**config.mk**
```make
export PLATFORM = ihp-sg13g2
export DESIGN_NAME = ber_test_sequencer
export DESIGN_NICKNAME = d
export VERILOG_FILES = /design/src/rtl/ber_seq_pkg.sv /design/src/rtl/ber_watchdog.sv /design/src/rtl/ber_test_sequencer.sv
export SDC_FILE = /design/constraint.sdc
export NUM_CORES = 1
export LEC_CHECK = 0
export BUFFER_PORTS_ARGS = -buffer_cell sg13g2_buf_2
export CORE_ASPECT_RATIO = 1.1
export CORE_UTILIZATION = 45
export CTS_CLUSTER_DIAMETER = 80
export DETAILED_ROUTE_END_ITERATION = 12
export GPL_ROUTABILITY_DRIVEN = 0
export GPL_TIMING_DRIVEN = 0
export PLACE_DENSITY_LB_ADDON = 0.12
export SYNTH_ARGS = -nofsm -noshare
export SYNTH_HDL_FRONTEND = slang
export SYNTH_HIERARCHICAL = 1
export SYNTH_SLANG_ARGS = --single-unit
```
**constraint.sdc**
```tcl
create_clock -name clk_i -period 6.69 [get_ports clk_i]
set_clock_uncertainty 0.1 [all_clocks]
set_input_delay 1.0035 -clock clk_i [delete_from_list [all_inputs] [get_ports clk_i]]
set_output_delay 1.0035 -clock clk_i [all_outputs]
set_load 0.01 [all_outputs]
```
**src/rtl/ber_seq_pkg.sv**
```systemverilog
// Shared encodings and widths for the BER test sequencer and its watchdog.
package ber_seq_pkg;

  localparam logic [2:0] ST_IDLE   = 3'd0;
  localparam logic [2:0] ST_CLEAR  = 3'd1;
  localparam logic [2:0] ST_ALIGN  = 3'd2;
  localparam logic [2:0] ST_ARM    = 3'd3;
  localparam logic [2:0] ST_BURST  = 3'd4;
  localparam logic [2:0] ST_FINISH = 3'd5;

  typedef enum logic [2:0] {
    IDLE   = ST_IDLE,
    CLEAR  = ST_CLEAR,
    ALIGN  = ST_ALIGN,
    ARM    = ST_ARM,
    BURST  = ST_BURST,
    FINISH = ST_FINISH
  } state_e;

  // Must match the receiver's checking window length.
  localparam int BURST_LEN = 1024;
  localparam int RECV_W    = 58;
  localparam int ERR_W     = 64;
  localparam int NB_W      = 16;
  localparam int WD_W      = 16;

endpackage

```
**src/rtl/ber_watchdog.sv**
```systemverilog
// No-progress watchdog: counts enabled cycles, fires on the cycle the count reaches TIMEOUT_CYC.
module ber_watchdog
  import ber_seq_pkg::*;
#(
  parameter int TIMEOUT_CYC = 65535
) (
  input  logic clk_i,
  input  logic rst_i,
  input  logic clr_i,
  input  logic en_i,
  output logic expired_o
);

  logic [WD_W-1:0] cnt_q, cnt_d;

  always_comb begin
    cnt_d = cnt_q;
    if (clr_i)     cnt_d = '0;
    else if (en_i) cnt_d = cnt_q + 1'b1;
  end

  always_ff @(posedge clk_i) begin
    if (rst_i) cnt_q <= '0;
    else       cnt_q <= cnt_d;
  end

  assign expired_o = en_i && !clr_i && (cnt_d == WD_W'(TIMEOUT_CYC));

endmodule

```
**src/rtl/ber_test_sequencer.sv**
```systemverilog
// Run sequencer for the PRBS receiver: clear, wait for alignment, arm NBURST windows,
// track completion via the received-word count, then snapshot results.
module ber_test_sequencer
  import ber_seq_pkg::*;
#(
  parameter int ALIGN_STABLE = 16,
  parameter int TIMEOUT_CYC  = 65535
) (
  input  logic              clk_i,
  input  logic              rst_i,
  input  logic              start_i,
  input  logic              abort_i,
  input  logic [NB_W-1:0]   nburst_i,
  input  logic              aligned_i,
  input  logic [RECV_W-1:0] recv_cnt_i,
  input  logic [ERR_W-1:0]  err_cnt_i,
  output logic              clr_o,
  output logic              init_o,
  output logic              busy_o,
  output logic              done_o,
  output logic              timeout_o,
  output logic              aborted_o,
  output logic [NB_W-1:0]   burst_cnt_o,
  output logic [ERR_W-1:0]  res_err_o,
  output logic [RECV_W-1:0] res_recv_o
);

  localparam logic [15:0]       STABLE_TGT = 16'(ALIGN_STABLE);
  localparam logic [RECV_W-1:0] WIN_LEN    = RECV_W'(BURST_LEN);

  state_e            state_q, state_d;
  logic [NB_W-1:0]   nb_q, nb_d;
  logic [NB_W-1:0]   burst_cnt_q, burst_cnt_d;
  logic [RECV_W-1:0] base_q, base_d;
  logic [RECV_W-1:0] prev_q;
  logic [15:0]       stable_q, stable_d;
  logic              done_q, done_d;
  logic              timeout_q, timeout_d;
  logic              aborted_q, aborted_d;
  logic [ERR_W-1:0]  res_err_q, res_err_d;
  logic [RECV_W-1:0] res_recv_q, res_recv_d;

  logic [RECV_W-1:0] delta;
  logic              progress, in_wait, wd_clr, wd_exp;

  // Modulo-2^58 distance so a base near the top of the counter still completes.
  assign delta    = recv_cnt_i - base_q;
  assign progress = (recv_cnt_i != prev_q);
  assign in_wait  = (state_q == ALIGN) || (state_q == BURST);
  assign wd_clr   = !in_wait || ((state_q == BURST) && progress);

  ber_watchdog #(.TIMEOUT_CYC(TIMEOUT_CYC)) u_wd (
    .clk_i     (clk_i),
    .rst_i     (rst_i),
    .clr_i     (wd_clr),
    .en_i      (in_wait),
    .expired_o (wd_exp)
  );

  always_comb begin
    state_d     = state_q;
    nb_d        = nb_q;
    burst_cnt_d = burst_cnt_q;
    base_d      = base_q;
    stable_d    = stable_q;
    done_d      = done_q;
    timeout_d   = timeout_q;
    aborted_d   = aborted_q;
    res_err_d   = res_err_q;
    res_recv_d  = res_recv_q;

    case (state_q)
      IDLE: begin
        if (start_i && (nburst_i != '0)) begin
          state_d     = CLEAR;
          done_d      = 1'b0;
          timeout_d   = 1'b0;
          aborted_d   = 1'b0;
          burst_cnt_d = '0;
        end
      end
      CLEAR: begin
        nb_d     = nburst_i;
        stable_d = '0;
        if (abort_i) begin
          state_d   = FINISH;
          aborted_d = 1'b1;
        end else begin
          state_d = ALIGN;
        end
      end
      ALIGN: begin
        stable_d = aligned_i ? stable_q + 1'b1 : '0;
        if (abort_i) begin
          state_d   = FINISH;
          aborted_d = 1'b1;
        end else if (stable_d == STABLE_TGT) begin
          state_d = ARM;
        end else if (wd_exp) begin
          state_d   = FINISH;
          timeout_d = 1'b1;
        end
      end
      ARM: begin
        base_d = recv_cnt_i;
        if (abort_i) begin
          state_d   = FINISH;
          aborted_d = 1'b1;
        end else begin
          state_d = BURST;
        end
      end
      BURST: begin
        if (abort_i) begin
          state_d   = FINISH;
          aborted_d = 1'b1;
        end else if (delta == WIN_LEN) begin
          burst_cnt_d = burst_cnt_q + 1'b1;
          state_d     = (burst_cnt_d == nb_q) ? FINISH : ARM;
        end else if (wd_exp) begin
          state_d   = FINISH;
          timeout_d = 1'b1;
        end
      end
      FINISH: begin
        res_err_d  = err_cnt_i;
        res_recv_d = recv_cnt_i;
        done_d     = 1'b1;
        state_d    = IDLE;
      end
      default: state_d = IDLE;
    endcase
  end

  always_ff @(posedge clk_i) begin
    if (rst_i) begin
      state_q     <= IDLE;
      nb_q        <= '0;
      burst_cnt_q <= '0;
      base_q      <= '0;
      prev_q      <= '0;
      stable_q    <= '0;
      done_q      <= 1'b0;
      timeout_q   <= 1'b0;
      aborted_q   <= 1'b0;
      res_err_q   <= '0;
      res_recv_q  <= '0;
    end else begin
      state_q     <= state_d;
      nb_q        <= nb_d;
      burst_cnt_q <= burst_cnt_d;
      base_q      <= base_d;
      prev_q      <= recv_cnt_i;
      stable_q    <= stable_d;
      done_q      <= done_d;
      timeout_q   <= timeout_d;
      aborted_q   <= aborted_d;
      res_err_q   <= res_err_d;
      res_recv_q  <= res_recv_d;
    end
  end

  assign clr_o       = (state_q == CLEAR);
  assign init_o      = (state_q == ARM);
  assign busy_o      = (state_q != IDLE);
  assign done_o      = done_q;
  assign timeout_o   = timeout_q;
  assign aborted_o   = aborted_q;
  assign burst_cnt_o = burst_cnt_q;
  assign res_err_o   = res_err_q;
  assign res_recv_o  = res_recv_q;

endmodule

```
Word-level counts from Yosys, hierarchy flattened
Cells that the tools add are included.

Logic and storage cells: 82. Register bits after elaboration: 308. Output and inout port bits: 144. Bits of input ports: 143.

Multiplexer cells: 28. Reduce and logical (&&, ||, !) cells: 21. Equal/unequal tests: 17. $add $sub $neg: 4.

Operators by type and width (number): two-way mux 16 bit (6); one-hot mux 16 bit (2 select lines) (2); equality test 58 x 11 -> 1 bit (second input constant) (1); != test 58 bit (1); subtractor 58 bit (1); adder 16 x 1 -> 16 bit (second input constant) (3); two-way mux 3 bit (8); equality test 16 bit (1); equality test 16 bit (second input constant) (1); equality test 16 x 5 -> 1 bit (second input constant) (1); nonzero test 16 bit (1); one-hot mux 3 bit (5 select lines) (1); != test 2 bit (second input constant) (5); two-way mux 1 bit (8); nonzero test 2 bit (4); equality test 3 x 2 -> 1 bit (second input constant) (2); equality test 3 bit (second input constant) (2); AND reduction 6 bit (1); nonzero test 3 bit (2); logical AND 1 bit (4); != test 2 x 1 -> 1 bit (second input constant) (2); one-hot mux 1 bit (2 select lines) (2); AND reduction 4 bit (1); OR reduction 4 bit (1); 7 further kinds (9).

Logic depth before layout (Yosys ltp)
Gate-level depths: netlist of the first run.

Depth in word-level cells: 11. Depth in mapped cells: 25. Mapped depth without buffers: 16.

Cells and area by module
Netlist of the first run, hierarchy kept.

By module, submodules not included: ber_test_sequencer (area each 33087.7 µm², sequential area each 14304.7 µm², instances 1, cells each 2368); ber_watchdog (area each 1469.7 µm², sequential area each 783.8 µm², instances 1, cells each 84).

Worst setup path before layout of the first run
Ideal clock, no wire load.

Path type: input-to-reg. From: input port recv_cnt_i[7]. To: register burst_cnt_q[4] (netlist: burst_cnt_o[4]). Arrival time: 3.522 ns. Cell stages on the path: 23. Path slack: 2.941 ns. Buffers on the path: 7. Cell sequence: buf_16 -> nand2b_2 -> a221oi_1 -> and4_1 -> nand4_1 -> and3_1 -> buf_4 -> a21o_1 -> buf_4 -> a221oi_1 -> buf_2 -> or2_2 -> nand2_2 -> xor2_1 -> or4_1 -> nor4_2 -> nand4_1 -> buf_4 -> nor4_2 -> buf_8 -> buf_16 -> a22oi_1 -> o21ai_1.

Word-level cells in the longest chain between the ends: 4.

Ends and longest elaborated chain: start: declaration (line ber_test_sequencer.sv:15) `input logic [RECV_W-1:0] recv_cnt_i,`; subtractor 58 bit (line ber_test_sequencer.sv:47) `assign delta = recv_cnt_i - base_q;`; equality test 58 x 11 -> 1 bit (line ber_test_sequencer.sv:117) `end else if (delta == WIN_LEN) begin`; != test 2 x 1 -> 1 bit (no source line); AND reduction 4 bit (no source line); end signal: assignment (line ber_test_sequencer.sv:151) `burst_cnt_q <= burst_cnt_d;`; end: declaration (line ber_test_sequencer.sv:33) `logic [NB_W-1:0] burst_cnt_q, burst_cnt_d;`.

Every way passes these cells. A chain may end at the register's enable or synchronous reset.

Worst setup path in the final report of the first run
From: input port recv_cnt_i[33]. To: register burst_cnt_q[7] (netlist: burst_cnt_o[7]).

The elaborated chain is that of the path after synthesis.

==> results.yml, run 1 <==
setup_path:
  critPathCaptureType: "flop"
  path_buf_inv: 7
  crit_chain: "buf_4, buf_1, xor2_1, nor4_2, nand4_1, buf_2, nor4_1, o21ai_1, a221oi_1, and4_1, nand4_1, nor4_1, and4_1, nand4_1, nor4_2, nand4_1, buf_4, nor4_2, buf_8, buf_16, buf_1, a22oi_1, o21ai_1"
  path_max_fanout: 8
  required_ps: 6740
  max_stage_delay_ps: 270
  critPathLaunchType: "input port"
  slowest_stage: "a221oi_1"
  arrival_ps: 4820
  path_common_cell: "nand4_1"
  crit_type: "input port to flop"
  path_delay_family: "simple AND/OR/NAND/NOR gates"
detailed_routing:
  first_pass_iters: 7
  wl_per_cell_um: 26.47
  vias: 17990
  drc: 0
  via_per_inst: 5.711
  antenna_left: 0
  drtIter0Drc: 830
  drt_wl_total_um: 83380
yosys:
  yosys.area.top_type: "dfrbpq_1"
  yosys.area.top_type_share_pct: 43.66
  netlist_instances: 2452
  ys_seq_area_share_pct: 43.66
  yosysWarnings: 4
  synth_ff_type: "dfrbpq_1"
  synth_area_um2: 34560
  syn_avg_cell_area_um2: 14.09
  ys_types: 42
  ys_seq_elements: 308
  ys_top_cells_by_area: "dfrbpq_1 44%, nand2_1 9.8%, a21oi_1 7.3%"
  synth.most_common_cell: "nand2_1"
  synth_common_cells: "468 x nand2_1, 308 x dfrbpq_1, 277 x a21oi_1"
global_routing:
  grt-ovfl-total: 0
  grt_pass1_vias: 17770
  grt_pass1_wl_um: 125100
  track_usage_pct: 10.90
  grt_max_degree: 9
  antenna_found_initial: 0
cells_and_area:
  drive_gt1_share_pct: 12.03
  finalInstanceArea_um2: 42340
  syn_to_final_growth_pct: 22.52
  diodes: 0
  final_net_count: 3280
cts:
  ctsResizeCount: 0
  post-cts-setup-buffers: 0
  htreeDepth: 3
  clock-sinks: 308
  clk_latency_ps: 280
  tritoncts: "built"
  ctsHoldBuffers: 0
  ctsRootBufferMaster: "buf_16"
  clk_path_buf_depth: 3
  clk_pin_slew_worst_paths_ps: 20
  tritoncts.num_buffers: 51
die:
  dieWidth_um: 299.2
  die_y_um: 325.7
  start_util_pct: 45.65
  tapCellCount: 0
  dieArea_um2: 97440
  fp.coreArea_um2: 75700
  rows: 76
  pin_count: 287
sta:
  worstMarginPinSlew_ps: 440.8
  grt_setup_unrepaired: "no"
  setup_violations: 0
  finalHoldViolations: 0
  drv_fanout: 0
  fmax_ghz: 0.2096
  slew_headroom_pct: 82.42
  period_minus_slack_ps: 4770
  timing.final.crit_share_pct: 71.30
  fin_tns_setup_ps: 0
  hold_ws_ps: 193.2
  slew_violations: 0
power_and_ir_drop:
  p_per_area_nw_per_um2: 115.0
  p_leak_uw: 2.280
  irDropWorstVdd_v: 0.003178
placement:
  dp_hpwl_um: 68300
  port_buffers: 229
  place_area_um2: 39560
status:
  status: "completed"
worst_hold_path:
  min_path_type: "flop to flop"
run:
  max-cap-violations: 0
[cell type report]
cell class                 instances  area, um^2
fill                            4362       33360
multi-input combinational       1770       16490
sequential                       308       15090
timing repair buffer             326        2781
clock buffer                      61        2745
buffer                           287        2500
tie                              308        2235
inverter                          85       464.5
clock inverter                     5       36.29
[final timing paths]
| kind | from | endpoint | slack, ps | cells after the start |
|---|---|---|---|---|
| setup / recovery | recv_cnt_i[33] | burst_cnt_o[7]$_SDFFE_PP0P_ | 1920 | 23 |
| hold / removal | res_recv_o[44]$_SDFFE_PP0P_ | res_recv_o[44]$_SDFFE_PP0P_ | 190 | 2 |
| setup reg to reg | base_q[34]$_SDFFE_PP0P_ | burst_cnt_o[7]$_SDFFE_PP0P_ | 2520 | 24 |
| hold reg to reg | res_recv_o[44]$_SDFFE_PP0P_ | res_recv_o[44]$_SDFFE_PP0P_ | 190 | 2 |
[flip-flops by register name, summed over array words and instances, names as in the netlist]
| register | cells |
|---|---|
| res_err_o | 64 |
| res_recv_o | 58 |
| u_wd/cnt_q | 16 |
| prev_q | 58 |
| nb_q | 16 |
| base_q | 58 |
| timeout_o | 1 |
| aborted_o | 1 |
| state_q | 3 |
| done_o | 1 |
| stable_q | 16 |
| burst_cnt_o | 16 |
[kinds of logic after synthesis]
kind of cell	count (synthesis)	share of synthesized area, %
simple gates	1146	28.13
compound gates	500	14.26
buf+inv	372	8.579
flops	308	43.66
xor+xnor	112	4.704
mux	12	0.6300
other cells	2	0.04200
[tightest hold or removal path, stage by stage, from the launching register on]
cell      delay [ps]
dfrbpq_1         170
nand2_1           30
a21oi_1           50
[layout by cell type, fill, tap and decap left out, types with 3 or more instances in the layout]
master / count
a21o_1: 28
a21oi_1: 277
a221oi_1: 38
a22oi_1: 40
and2_1: 24
and3_1: 16
and4_1: 13
buf_1: 320
buf_16: 63
buf_2: 263
buf_4: 22
buf_8: 6
dfrbpq_1: 308
inv_1: 86
inv_2: 3
mux2_1: 12
nand2_1: 468
nand2b_1: 84
nand3_1: 45
nand3b_1: 8
nand4_1: 49
nor2_1: 185
nor2b_1: 124
nor2b_2: 3
nor3_1: 44
nor4_1: 37
nor4_2: 5
o21ai_1: 115
or2_1: 13
or3_1: 12
or4_1: 5
tiehi: 308
xnor2_1: 72
xor2_1: 40
[report_power, final]
group          switching, uW  internal (uW)
Clock                    622           1320
Combinational            231            137
Sequential              12.4           2550
[through the flow]
| stage | setup WS (ps) | power (uW) | instances | utilization [%] |
|---|---|---|---|---|
| 3_5_place_dp | 1662 | 2943 | 3084 | 52.26 |
| 6_report | 1920 | 4868 | 3150 | 55.93 |
| 2_1_floorplan | 2941 | 2814 | 2758 | - |
| 3_3_place_gp | 2084 | 2922 | 2987 | 51.33 |
| 5_1_grt | 1672 | 5006 | 3150 | 55.93 |
| 4_1_cts | 1982 | 4882 | 3150 | 55.93 |
[per-layer routing]
metal / up-vias / wire [um] / track usage, %
Metal5: - / 47 / 0
Metal2: 8115 / 42050 / 26.17
Metal1: 9413 / - / -
Metal3: 460 / 38640 / 18.07
Metal4: 2 / 2642 / 0.06927
(Power assumes the default switching activity.)
==> run 2, diff against run 1 <==
==> constraint.sdc (replaced) <==
create_clock -name clk_i -period 4.25 [get_ports clk_i]
set_clock_uncertainty 0.1 [all_clocks]
set_input_delay 0.6375 -clock clk_i [delete_from_list [all_inputs] [get_ports clk_i]]
set_output_delay 0.6375 -clock clk_i [all_outputs]
set_load 0.01 [all_outputs]
==> run 2 against run 1 <==
  * Hold slack barely moved
  * Sequential share of layout area fell by 0.066 points
  * Combinational power rose by 58%
  * Total power rose by 57%
  * Clock power rose by 57%
  * Global-route usage did not move
  * Register-to-register slack got worse by 2100 ps
  * Largest power group unchanged
  * Highest routed layer unchanged
==> results.yml, run 2 (synthesis results as in run 1) <==
sta:
  period_minus_slack_ps: 4055
  slew_violations: 0
  slew_headroom_pct: 81.72
  fin_tns_setup_ps: 0
  setup_violations: 0
  hold_ws_ps: 193.2
  grt_setup_unrepaired: "no"
  timing.final.crit_share_pct: 95.41
  drv_fanout: 0
  fmax_ghz: 0.2466
  finalHoldViolations: 0
  worstMarginPinSlew_ps: 458.2
detailed_routing:
  vias: 17970
  drt_wl_total_um: 83450
  drtIter0Drc: 847
  drc: 0
  wl_metal2_um: 42060
  dr_wl_metal4_um: 2736
  wl_per_cell_um: 26.45
  antenna_left: 0
  wl_metal3_um: 38530
  via_per_inst: 5.696
  first_pass_iters: 5
die:
  tapCellCount: 0
  dieWidth_um: 299.2
  rows: 76
  die_y_um: 325.7
  pin_count: 287
  dieArea_um2: 97440
  fp.coreArea_um2: 75700
  start_util_pct: 45.65
cells_and_area:
  final_net_count: 3285
  mostFrequentLayoutCell: "nand2_1"
  diodes: 0
  syn_to_final_growth_pct: 22.75
  drive_gt1_share_pct: 12.27
  finalInstanceArea_um2: 42420
  largest_reg_flops: 64
  mostFrequentLayoutCells: "468 x nand2_1, 320 x buf_1, 308 x dfrbpq_1, 308 x tiehi, 277 x a21oi_1"
  layoutNonFillerInstCount: 3155
  fin_util_pct: 56.03
setup_path:
  crit_type: "input port to flop"
  required_ps: 4300
  critPathLaunchType: "input port"
  path_max_fanout: 8
  critPathCaptureType: "flop"
  arrival_ps: 4110
status:
  status: "completed"
power_and_ir_drop:
  p_per_area_nw_per_um2: 180.6
  p_leak_uw: 2.276
  irDropWorstVdd_v: 0.005018
cts:
  clk_pin_slew_worst_paths_ps: 20
  tritoncts: "built"
  clk_latency_ps: 280
  clock-sinks: 308
  ctsRootBufferMaster: "buf_16"
  tritoncts.num_buffers: 51
  clk_path_buf_depth: 3
  htreeDepth: 3
global_routing:
  track_usage_pct: 10.90
  grt_pass1_vias: 17780
  grt_max_degree: 9
  grt-ovfl-total: 0
  antenna_found_initial: 0
  grt_pass1_wl_um: 125100
worst_hold_path:
  min_path_type: "flop to flop"
placement:
  dp_hpwl_um: 68300
  port_buffers: 229
  place_inst: 3084
  place_area_um2: 39560
run:
  max-cap-violations: 0
## run 2: what timing repair did
| action | 4_1_cts | 5_1_grt |
|---|---|---|
| hold buffers | 0 | 0 |
| setup buffers | 1 | 4 |
| gates cloned | 0 | 0 |
| endpoints found under the hold margin | 0 | 0 |
| resized for setup | 2 | 6 |
| pin swaps | 4 | 8 |
| setup endpoints to repair | 9 | 11 |
## run 2: where the power goes
group	internal (uW)	switching [uW]
clock network	2070	980
logic	217	363
registers	4010	19.4
total	6300	1360
## run 2: metrics by stage
step	total power, uW	setup slack (ps)
final	7663	195.1
after global routing	7881	18.39
after CTS	7684	18.13
after detailed placement	4632	-411.5
after global placement	4599	10.07
after floorplan	4429	867.0
## run 2: final cells by class
cell class | count | area, um^2
buffer | 287 | 2502
timing repair buffer | 331 | 2825
clock buffer | 61 | 2745
inverter | 85 | 464.5
fill | 4355 | 33280
clock inverter | 5 | 36.29
multi-input combinational | 1770 | 16520
tie | 308 | 2235
sequential | 308 | 15090
## run 2: path summary, 6_finish.rpt
path	start	to	slack, ps	depth (start not counted)
setup reg to reg	base_q[34]$_SDFFE_PP0P_	burst_cnt_o[7]$_SDFFE_PP0P_	420	24
hold / removal	res_recv_o[44]$_SDFFE_PP0P_	res_recv_o[44]$_SDFFE_PP0P_	190	2
hold reg to reg	res_recv_o[44]$_SDFFE_PP0P_	res_recv_o[44]$_SDFFE_PP0P_	190	2
setup / recovery	recv_cnt_i[14]	burst_cnt_o[7]$_SDFFE_PP0P_	200	26
## run 2: critical path, cell delays in order
cell and delay (ps):
buf_2 90, buf_1 170, nor2b_1 110, buf_2 90, a21oi_1 90, and4_1 170, nand4_1 230, and3_1 140
buf_4 80, a21o_1 120, buf_4 80, a221oi_1 200, buf_2 150, or2_2 90, nand2_2 50, xor2_1 130
or4_1 270, nor4_2 200, nand4_1 220, buf_4 140, nor4_2 160, buf_8 130, buf_16 70, buf_2 130
a22oi_1 90, o21ai_1 50
## run 2: layer usage
metal   GRT usage (%)  share of wire [%]
Metal2          26.17                 50
Metal3          18.07                 46
Metal4        0.07360                3.3
Metal5              0               0.14
==> run 3, diff against run 2 <==
--- a/config.mk
+++ b/config.mk
@@ -12,7 +12,7 @@
 export DETAILED_ROUTE_END_ITERATION = 12
 export GPL_ROUTABILITY_DRIVEN = 0
 export GPL_TIMING_DRIVEN = 0
-export PLACE_DENSITY_LB_ADDON = 0.12
+export PLACE_DENSITY = 0.76
 export SYNTH_ARGS = -nofsm -noshare
 export SYNTH_HDL_FRONTEND = slang
 export SYNTH_HIERARCHICAL = 1
==> run 3 against run 2 <==
  * Register-to-register slack worse by 50 ps
  * Global-route usage up 0.20 points
  * Total power down 1.1%
  * Hold slack worse by 1.2 ps
==> results.yml, run 3 (synthesis results as in run 1) <==
setup_path:
  arrival_ps: 4110
  crit_chain: "buf_4, xor2_1, buf_4, buf_1, nor4_2, nand4_1, buf_2, nor4_1, o21ai_1, a221oi_1, and4_1, nand4_1, nor4_1, and4_1, nand4_1, nor4_2, nand4_1, buf_4, nor4_2, buf_8, buf_16, buf_2, a22oi_1, o21ai_1"
  max_stage_delay_ps: 210
  path_max_fanout: 8
  critPathLaunchType: "input port"
  path_common_cell: "nand4_1"
  slowest_stage: "nor4_2"
  required_ps: 4290
  critPathCaptureType: "flop"
  reg2reg_slack_ps: 370
  crit_type: "input port to flop"
die:
  tapCellCount: 0
  dieArea_um2: 97440
  rows: 76
  pin_count: 287
  start_util_pct: 45.65
  die_y_um: 325.7
  fp.coreArea_um2: 75700
  dieWidth_um: 299.2
placement:
  port_buffers: 229
  place_inst: 3082
  dp_hpwl_um: 69410
detailed_routing:
  vias: 18460
  drt_wl_total_um: 84860
  drc: 0
  antenna_left: 0
  drtIter0Drc: 1447
  via_per_inst: 5.857
  wl_metal3_um: 37740
  wl_per_cell_um: 26.93
  first_pass_iters: 5
  dr_wl_metal4_um: 4786
  wl_metal2_um: 42340
cells_and_area:
  drive_gt1_share_pct: 12.12
  largest_reg_flops: 64
  mostFrequentLayoutCells: "468 x nand2_1, 319 x buf_1, 308 x dfrbpq_1, 308 x tiehi, 277 x a21oi_1"
  multi_input_area_um2: 16490
  final_net_count: 3281
  layoutNonFillerInstCount: 3151
  mostFrequentLayoutCell: "nand2_1"
  syn_to_final_growth_pct: 22.33
  ff_latch_area_um2: 15090
  diodes: 0
  fin_util_pct: 55.84
  nFillCells: 4211
global_routing:
  use_metal2_pct: 27.16
  grt_pass1_wl_um: 128200
  grt-ovfl-total: 0
  grtUsagemetal4_pct: 0.5628
  use_metal3_pct: 17.61
  grt_pass1_vias: 18330
  antenna_found_initial: 0
  track_usage_pct: 11.11
  top_usage_layer: "Metal2"
  grt_max_degree: 11
cts:
  tritoncts: "built"
  ctsRootBufferMaster: "buf_16"
  clk_pin_slew_worst_paths_ps: 30
  clk_path_buf_depth: 3
  clk_latency_ps: 280
  tritoncts.num_buffers: 50
  htreeDepth: 3
  ctsHoldBuffers: 0
  clock-sinks: 308
sta:
  grt_setup_unrepaired: "no"
  slew_violations: 0
  fin_tns_setup_ps: 0
  worstMarginPinSlew_ps: 392.6
  hold_ws_ps: 192.0
  period_minus_slack_ps: 4071
  setup_violations: 0
  finalHoldViolations: 0
  timing.final.crit_share_pct: 95.79
  drv_fanout: 0
  fmax_ghz: 0.2456
  slew_headroom_pct: 84.34
power_and_ir_drop:
  irDropWorstVdd_v: 0.006414
  p_leak_uw: 2.312
  p_per_area_nw_per_um2: 179.2
worst_hold_path:
  min_path_type: "flop to flop"
status:
  status: "completed"
run:
  max-cap-violations: 0
[run 3: changes by cell type in the layout (fill, tap and decap cells not counted), sizes merged]
cell,previous run,this run
buf,679,675
[run 3: metal layers]
layer | vias to the layer above | part of all wire, %
Metal4 | 0 | 5.6
Metal5 | - | 0
Metal3 | 649 | 44
Metal2 | 8389 | 50
Metal1 | 9418 | -
[run 3: power by group]
| group | switching, uW | internal (uW) | total [uW] |
|---|---|---|---|
| Sequential | 20.4 | 4010 | 4030 |
| Combinational | 367 | 217 | 583 |
| Clock | 958 | 2010 | 2960 |
[run 3: path summary, 6_finish.rpt]
check                                             start                     endpoint  depth (start not counted)
worst max-delay path                     recv_cnt_i[34]  burst_cnt_o[5]$_SDFFE_PP0P_                         24
worst min-delay path             aborted_o$_SDFFE_PP0P_       aborted_o$_SDFFE_PP0P_                          2
worst max register to register  base_q[34]$_SDFFE_PP0P_  burst_cnt_o[5]$_SDFFE_PP0P_                         24
worst min register to register   aborted_o$_SDFFE_PP0P_       aborted_o$_SDFFE_PP0P_                          2
[run 3: layout make-up]
cell class                 instances  area share, %
tie                              308          5.288
sequential                       308          35.69
timing repair buffer             328          6.627
buffer                           287          5.914
inverter                          85          1.099
clock inverter                     5        0.09013
clock buffer                      60          6.283
multi-input combinational       1770          39.01
[run 3: critical path: cells and delay by family]
family / cells / cell delay, ps
AOI/OAI and AO/OA: 4 / 450
xor gates and xnor gates: 1 / 110
buffers and inverters: 8 / 910
and+or+nand+nor: 11 / 2000
[run 3: repair_timing]
item,in CTS,in global routing
resized for setup,0,3
setup buffers,0,2
endpoints found under the setup margin,0,9
[run 3: per-stage QoR]
| step | setup WS (ps) | cell area (um^2) | power (uW) |
|---|---|---|---|
| detailed placement | -264.8 | 39550 | 4631 |
| global placement | 127.1 | 38860 | 4592 |
| CTS | 54.11 | 42240 | 7589 |
| floorplan | 867.0 | 36780 | 4429 |
| finish | 178.8 | 42280 | 7577 |
| global route | 30.41 | 42280 | 7766 |
